## src/rtl/oled_frame_renderer.sv

```systemverilog
// Pong frame renderer for the SSD1306 streamer: emits 1024 page bytes per frame over valid/ready,
// with object positions snapshotted once per frame so a frame never tears.
module oled_frame_renderer #(
  parameter int BALL_SIZE = 2,
  parameter int PAD_W     = 2,
  parameter int PAD_H     = 12,
  parameter int PAD_L_X   = 2,
  parameter int PAD_R_X   = 124,
  parameter int NET_X     = 63,
  parameter bit NET_EN    = 1'b1
) (
  input  logic       clk_i,
  input  logic       rst_i,
  input  logic [6:0] ball_x_i,
  input  logic [5:0] ball_y_i,
  input  logic [5:0] pad_l_y_i,
  input  logic [5:0] pad_r_y_i,
  output logic [7:0] byte_o,
  output logic       byte_valid_o,
  input  logic       byte_ready_i,
  output logic       frame_start_o,
  output logic       frame_done_o
);

  // state    | meaning
  // S_IDLE   | just out of reset, snapshot positions
  // S_LOAD   | present byte 0 of the first frame
  // S_STREAM | stream bytes, wrap and re-snapshot after byte 1023
  typedef enum logic [1:0] {S_IDLE, S_LOAD, S_STREAM} state_t;

  state_t      state_q, state_d;
  logic [9:0]  idx_q, idx_d;
  logic [7:0]  byte_q, byte_d;
  logic        valid_q, valid_d, start_q, start_d, done_q, done_d;
  logic [6:0]  sh_bx_q, sh_bx_d;
  logic [5:0]  sh_by_q, sh_by_d, sh_ly_q, sh_ly_d, sh_ry_q, sh_ry_d;

  logic        accept, last, use_inputs;
  logic [9:0]  idx_inc, rend_idx;
  logic [6:0]  rend_bx;
  logic [5:0]  rend_by, rend_ly, rend_ry;
  logic [7:0]  rend_byte;

  // Bounds use 8-bit arithmetic so objects near the right/bottom edge clip instead of wrapping.
  function automatic logic [7:0] render(input logic [9:0] idx, input logic [6:0] bx,
                                        input logic [5:0] by, input logic [5:0] ly,
                                        input logic [5:0] ry);
    logic [7:0] c, y, bx8, by8, ly8, ry8, r;
    logic       ball, padl, padr, net;
    c   = {1'b0, idx[6:0]};
    bx8 = {1'b0, bx};
    by8 = {2'b00, by};
    ly8 = {2'b00, ly};
    ry8 = {2'b00, ry};
    r   = '0;
    for (int b = 0; b < 8; b++) begin
      y    = {2'b00, idx[9:7], 3'(b)};
      ball = (c >= bx8) && (c < bx8 + 8'(BALL_SIZE)) && (y >= by8) && (y < by8 + 8'(BALL_SIZE));
      padl = (c >= 8'(PAD_L_X)) && (c < 8'(PAD_L_X + PAD_W)) && (y >= ly8) && (y < ly8 + 8'(PAD_H));
      padr = (c >= 8'(PAD_R_X)) && (c < 8'(PAD_R_X + PAD_W)) && (y >= ry8) && (y < ry8 + 8'(PAD_H));
      net  = NET_EN && (c == 8'(NET_X)) && !y[2];
      r[b] = ball | padl | padr | net;
    end
    return r;
  endfunction

  always_ff @(posedge clk_i) begin
    if (rst_i) state_q <= S_IDLE;
    else       state_q <= state_d;
  end

  always_comb begin
    state_d = state_q;
    case (state_q)
      S_IDLE:   state_d = S_LOAD;
      S_LOAD:   state_d = S_STREAM;
      S_STREAM: state_d = S_STREAM;
      default:  state_d = S_IDLE;
    endcase
  end

  assign accept     = valid_q & byte_ready_i;
  assign last       = (idx_q == 10'd1023);
  assign idx_inc    = idx_q + 10'd1;
  // On the final accept the next frame's byte 0 must come from the fresh snapshot.
  assign use_inputs = (state_q == S_STREAM) && last;
  assign rend_idx   = (state_q == S_STREAM) ? idx_inc : 10'd0;
  assign rend_bx    = use_inputs ? ball_x_i  : sh_bx_q;
  assign rend_by    = use_inputs ? ball_y_i  : sh_by_q;
  assign rend_ly    = use_inputs ? pad_l_y_i : sh_ly_q;
  assign rend_ry    = use_inputs ? pad_r_y_i : sh_ry_q;
  assign rend_byte  = render(rend_idx, rend_bx, rend_by, rend_ly, rend_ry);

  always_comb begin
    idx_d   = idx_q;
    byte_d  = byte_q;
    valid_d = valid_q;
    start_d = start_q;
    done_d  = 1'b0;
    sh_bx_d = sh_bx_q;
    sh_by_d = sh_by_q;
    sh_ly_d = sh_ly_q;
    sh_ry_d = sh_ry_q;
    case (state_q)
      S_IDLE: begin
        sh_bx_d = ball_x_i;
        sh_by_d = ball_y_i;
        sh_ly_d = pad_l_y_i;
        sh_ry_d = pad_r_y_i;
      end
      S_LOAD: begin
        idx_d   = 10'd0;
        byte_d  = rend_byte;
        valid_d = 1'b1;
        start_d = 1'b1;
      end
      S_STREAM: begin
        if (accept) begin
          idx_d  = idx_inc;
          byte_d = rend_byte;
          if (last) begin
            sh_bx_d = ball_x_i;
            sh_by_d = ball_y_i;
            sh_ly_d = pad_l_y_i;
            sh_ry_d = pad_r_y_i;
            done_d  = 1'b1;
            start_d = 1'b1;
          end else begin
            start_d = 1'b0;
          end
        end
      end
      default: ;
    endcase
  end

  always_ff @(posedge clk_i) begin
    if (rst_i) begin
      idx_q   <= '0;
      byte_q  <= '0;
      valid_q <= 1'b0;
      start_q <= 1'b0;
      done_q  <= 1'b0;
      sh_bx_q <= '0;
      sh_by_q <= '0;
      sh_ly_q <= '0;
      sh_ry_q <= '0;
    end else begin
      idx_q   <= idx_d;
      byte_q  <= byte_d;
      valid_q <= valid_d;
      start_q <= start_d;
      done_q  <= done_d;
      sh_bx_q <= sh_bx_d;
      sh_by_q <= sh_by_d;
      sh_ly_q <= sh_ly_d;
      sh_ry_q <= sh_ry_d;
    end
  end

  assign byte_o        = byte_q;
  assign byte_valid_o  = valid_q;
  assign frame_start_o = start_q;
  assign frame_done_o  = done_q;

endmodule

```

## config.mk

```make
export PLATFORM = asap7
export DESIGN_NAME = oled_frame_renderer
export DESIGN_NICKNAME = d
export VERILOG_FILES = /design/src/rtl/oled_frame_renderer.sv
export SDC_FILE = /design/constraint.sdc
export NUM_CORES = 1
export LEC_CHECK = 0
export CORE_MARGIN = 2
export CORE_UTILIZATION = 58
export CORNER = BC
export CTS_BUF_LIST = BUFx16f_ASAP7_75t_R
export DETAILED_ROUTE_END_ITERATION = 16
export DONT_BUFFER_PORTS = 1
export PLACE_DENSITY = 0.83
export SLEW_MARGIN = 30
export SYNTH_ARGS = -nofsm -noshare
export SYNTH_HDL_FRONTEND = slang
export SYNTH_SLANG_ARGS = --single-unit
```

## constraint.sdc

```tcl
# times in ps, capacitances in fF
create_clock -name clk_i -period 290 [get_ports clk_i]
set_input_delay 58 -clock clk_i [delete_from_list [all_inputs] [get_ports clk_i]]
set_output_delay 58 -clock clk_i [all_outputs]
set_load 0.5 [all_outputs]
```

==> flow_metrics.env <==
export IMPL_run_status="finished with violations"
export IMPL_violations="negative setup slack"
export IMPL_syn_area_sq_um=67.1
export IMPL_fmax_mhz=3220
export IMPL_slew_headroom=0.550
export IMPL_grt_pass1_vias=5256
export IMPL_placedCellCount=736
export IMPL_drive_above_1_share=0.434
export IMPL_nNetsFinal=700
export IMPL_finalCritPeriodShare=1.07
export IMPL_crit_fanout=6
export IMPL_cts_num_sinks=48
export IMPL_ys_seq_area_frac=0.209
export IMPL_maxSlewViolCount=0
export IMPL_ant_nets=0
export IMPL_synth_compound_area_frac=0.350
export IMPL_ys_types=43
export IMPL_total_leakage_power_uw=0.0588
export IMPL_wl_per_cell_um=2.19
export IMPL_syn_nets=605
export IMPL_synth_ff_latch_count=48
export IMPL_end_kind="register"
export IMPL_grt_max_degree=33
export IMPL_cts_tree="done"
export IMPL_syn_avg_cell_area_sq_um=0.116
export IMPL_rr_worst_depth=11
export IMPL_start_util=0.596
export IMPL_synth_simple_area_share=0.316
export IMPL_min_from="rst_i"
export IMPL_seqCellArea_sq_um=14.0
export IMPL_holdWs_ps=17.5
export IMPL_coreArea_sq_um=113
export IMPL_period_minus_slack_ps=310
export IMPL_r2r_end="byte_o[4]"
export IMPL_maxCapViolCount=0
export IMPL_first_pass_iters=4
export IMPL_synth_area_top_cells="DFFHQNx1, NAND2x1, OA21x2, AO21x1, OA211x2"
export IMPL_overflow=0
export IMPL_tightest_slew_ps=144
export IMPL_die_y_um=14.8
export IMPL_instances_no_fill=751
export IMPL_hold_viol_final=0
export IMPL_cts_buffers=5
export IMPL_rows=39
export IMPL_reg2reg_slack_ps=-20
export IMPL_die_x_um=14.8
export IMPL_whs_endpoint="byte_valid_o"
export IMPL_antenna_cells=0
export IMPL_worstHoldPathType="in -> reg"
export IMPL_dr_first_iter_drc_count=158
export IMPL_rsz0062_at_grt="true"
export IMPL_synthAdderAreaFrac=0.0137
export IMPL_critical_path_class="reg -> reg"
export IMPL_synthXorXnorAreaFrac=0.0407
export IMPL_reg2reg_from="idx_q[1]"
export IMPL_port_buffers=0
export IMPL_clk_pin_slew_worst_paths_ps=11
export IMPL_drcViolationCount=0
export IMPL_final_setup_skew_ps=2.95
export IMPL_yosys_warnings=1
export IMPL_fin_area_sq_um=80.1
export IMPL_vdd_drop_max_mv=5.46
export IMPL_dpl_cell_area_sq_um=77.3
export IMPL_die_area_sq_um=218
export IMPL_ios=39
export IMPL_cts_root_buf="BUFx16f"
export IMPL_hold_path_depth=1
export IMPL_num_fill_cells=524
export IMPL_startpoint_type="register"
export IMPL_vias=5965
export IMPL_synth_comb_area_leader="compound AO/OA/AOI/OAI gates"
export IMPL_clk_path_buf_depth=2
export IMPL_clk_latency_ps=34
export IMPL_synth_main_ff_cell="DFFHQNx1"
export IMPL_gp_congestion=0.641
export IMPL_power_density_nw_per_um2=12500
export IMPL_synth_top_area_frac=0.209
export IMPL_place_hpwl_mm=1.31
export IMPL_worstPathArrival_ps=332
export IMPL_multi_input_area_sq_um=48.7
export IMPL_setup_ws_ps=-20.4
export IMPL_synth_async_sr_flop_share=0
export IMPL_h_tree_depth=2
export IMPL_cp_required_ps=312
export IMPL_synthCells=577
export IMPL_grt_pass1_wl_mm=2.58
export IMPL_vias_per_cell=7.94
export IMPL_setup_viol=8
export IMPL_wirelength_mm=1.64
export IMPL_yosys_area_top_type="DFFHQNx1"
export IMPL_area_growth_synth_to_final_pct=19.4
export IMPL_grtUsageTotal=0.0906
==> final cells by class <==
type,instances,share of cell area
Timing Repair Buffer,124,0.143
Clock inverter,3,0.00291
Multi-Input combinational cell,454,0.608
Clock buffer,5,0.0200
Sequential cell,48,0.175
Tap cell,78,0.0284
Inverter,39,0.0215
==> sequential cells by signal, summed over array words and instances (netlist names) <==
register / flops
byte_o: 8
byte_valid_o: 1
state_q: 2
idx_q: 10
frame_done_o: 1
sh_by_q: 6
sh_bx_q: 7
sh_ly_q: 6
frame_start_o: 1
sh_ry_q: 6
==> cells in the final DEF (no fill, tap or decap), types with 14 or more instances in the layout <==
master	netlist	layout
OA211x2	31	31
OR4x1	14	14
AND3x1	27	26
OAI21x1	27	27
NAND2x1	61	60
BUFx3	3	112
AO21x1	49	49
OR3x1	40	38
NOR2x1	21	19
INVx1	38	38
OA21x2	43	43
AND2x2	27	27
DFFHQNx1	48	45
==> logic make-up (layout without fill, tap and decap cells) <==
family                     count (synthesis)  count (layout)
AOI/OAI and AO/OA                        203             203
and+or+nand+nor                          226             227
buffers and inverters                     76             171
adders and majority gates                  7               7
xor gates and xnor gates                  17              17
DFF                                       48              48
==> power by group <==
part	switching (uW)	internal, uW
combinational	199	217
clock	108	163
sequential	22.2	289
total	329	669
==> how the worst max path moves through the flow <==
stage / from / endpoint / slack (ps) / depth (start not counted)
final: idx_q[1] / byte_o[4] / -20 / 11
after global routing: idx_q[1] / byte_o[4] / -27 / 11
after CTS: idx_q[1] / byte_o[1] / -17 / 11
after detailed placement: idx_q[0] / byte_o[4] / -26 / 12
after global placement: idx_q[0] / byte_o[2] / -22 / 10
after floorplan: idx_q[4] / byte_o[4] / -38 / 13
==> worst max-delay path, stage by stage (launching register included) <==
cell and delay [ps]:
DFFHQNx2 43, OR4x1 31, OR3x2 35, BUFx6f 19, OA21x2 23, OAI21x1 11, AND4x1 29, AND5x1 31
AND4x1 24, OAI22x1 9, OA211x2 28, AOI221x1 11
==> repair_timing <==
item,CTS,global route
hold buffers,0,0
hold endpoints to repair,0,0
setup buffers,6,0
gates resized for setup,8,1
endpoints found under the setup margin,8,8
gates cloned,1,0
pin swaps,7,3
==> per-layer routing <==
metal	vias to the layer above	part of all wire	wire length [um]	GRT usage
M6	3	0.0024	4	0.00226
M3	463	0.49	804	0.188
M7	-	0.0018	3	0.00160
M4	43	0.13	215	0.0264
M1	2280	-	-	-
M5	3	0.029	48	0.0199
M2	3173	0.35	567	0.201
==> per-stage QoR <==
| stage | TNS, ps | worst slack (ps) | power [uW] | utilization |
|---|---|---|---|---|
| final | -146 | -20.4 | 998 | 0.711 |
| after global routing | -199 | -26.9 | 1020 | 0.711 |
| after CTS | -116 | -16.5 | 995 | 0.711 |
| after detailed placement | -190 | -25.5 | 729 | 0.687 |
| after global placement | -156 | -21.8 | 723 | 0.687 |
| after floorplan | -274 | -38.0 | 647 | - |
==> Yosys cell counts (all sizes together), types with 6 or more instances <==
cell    number
AOI21       13
INV         39
AND2        27
AO21        50
AND4         6
OR3         41
NOR2        21
XNOR2       12
BUF         37
AND3        27
OAI21       27
OR2         13
AOI221      10
NAND2       61
NOR3         7
OR4         14
MAJ          7
OA211       31
DFFHQN      48
OA21        43
Note: power is estimated with default switching activity, not from simulation.
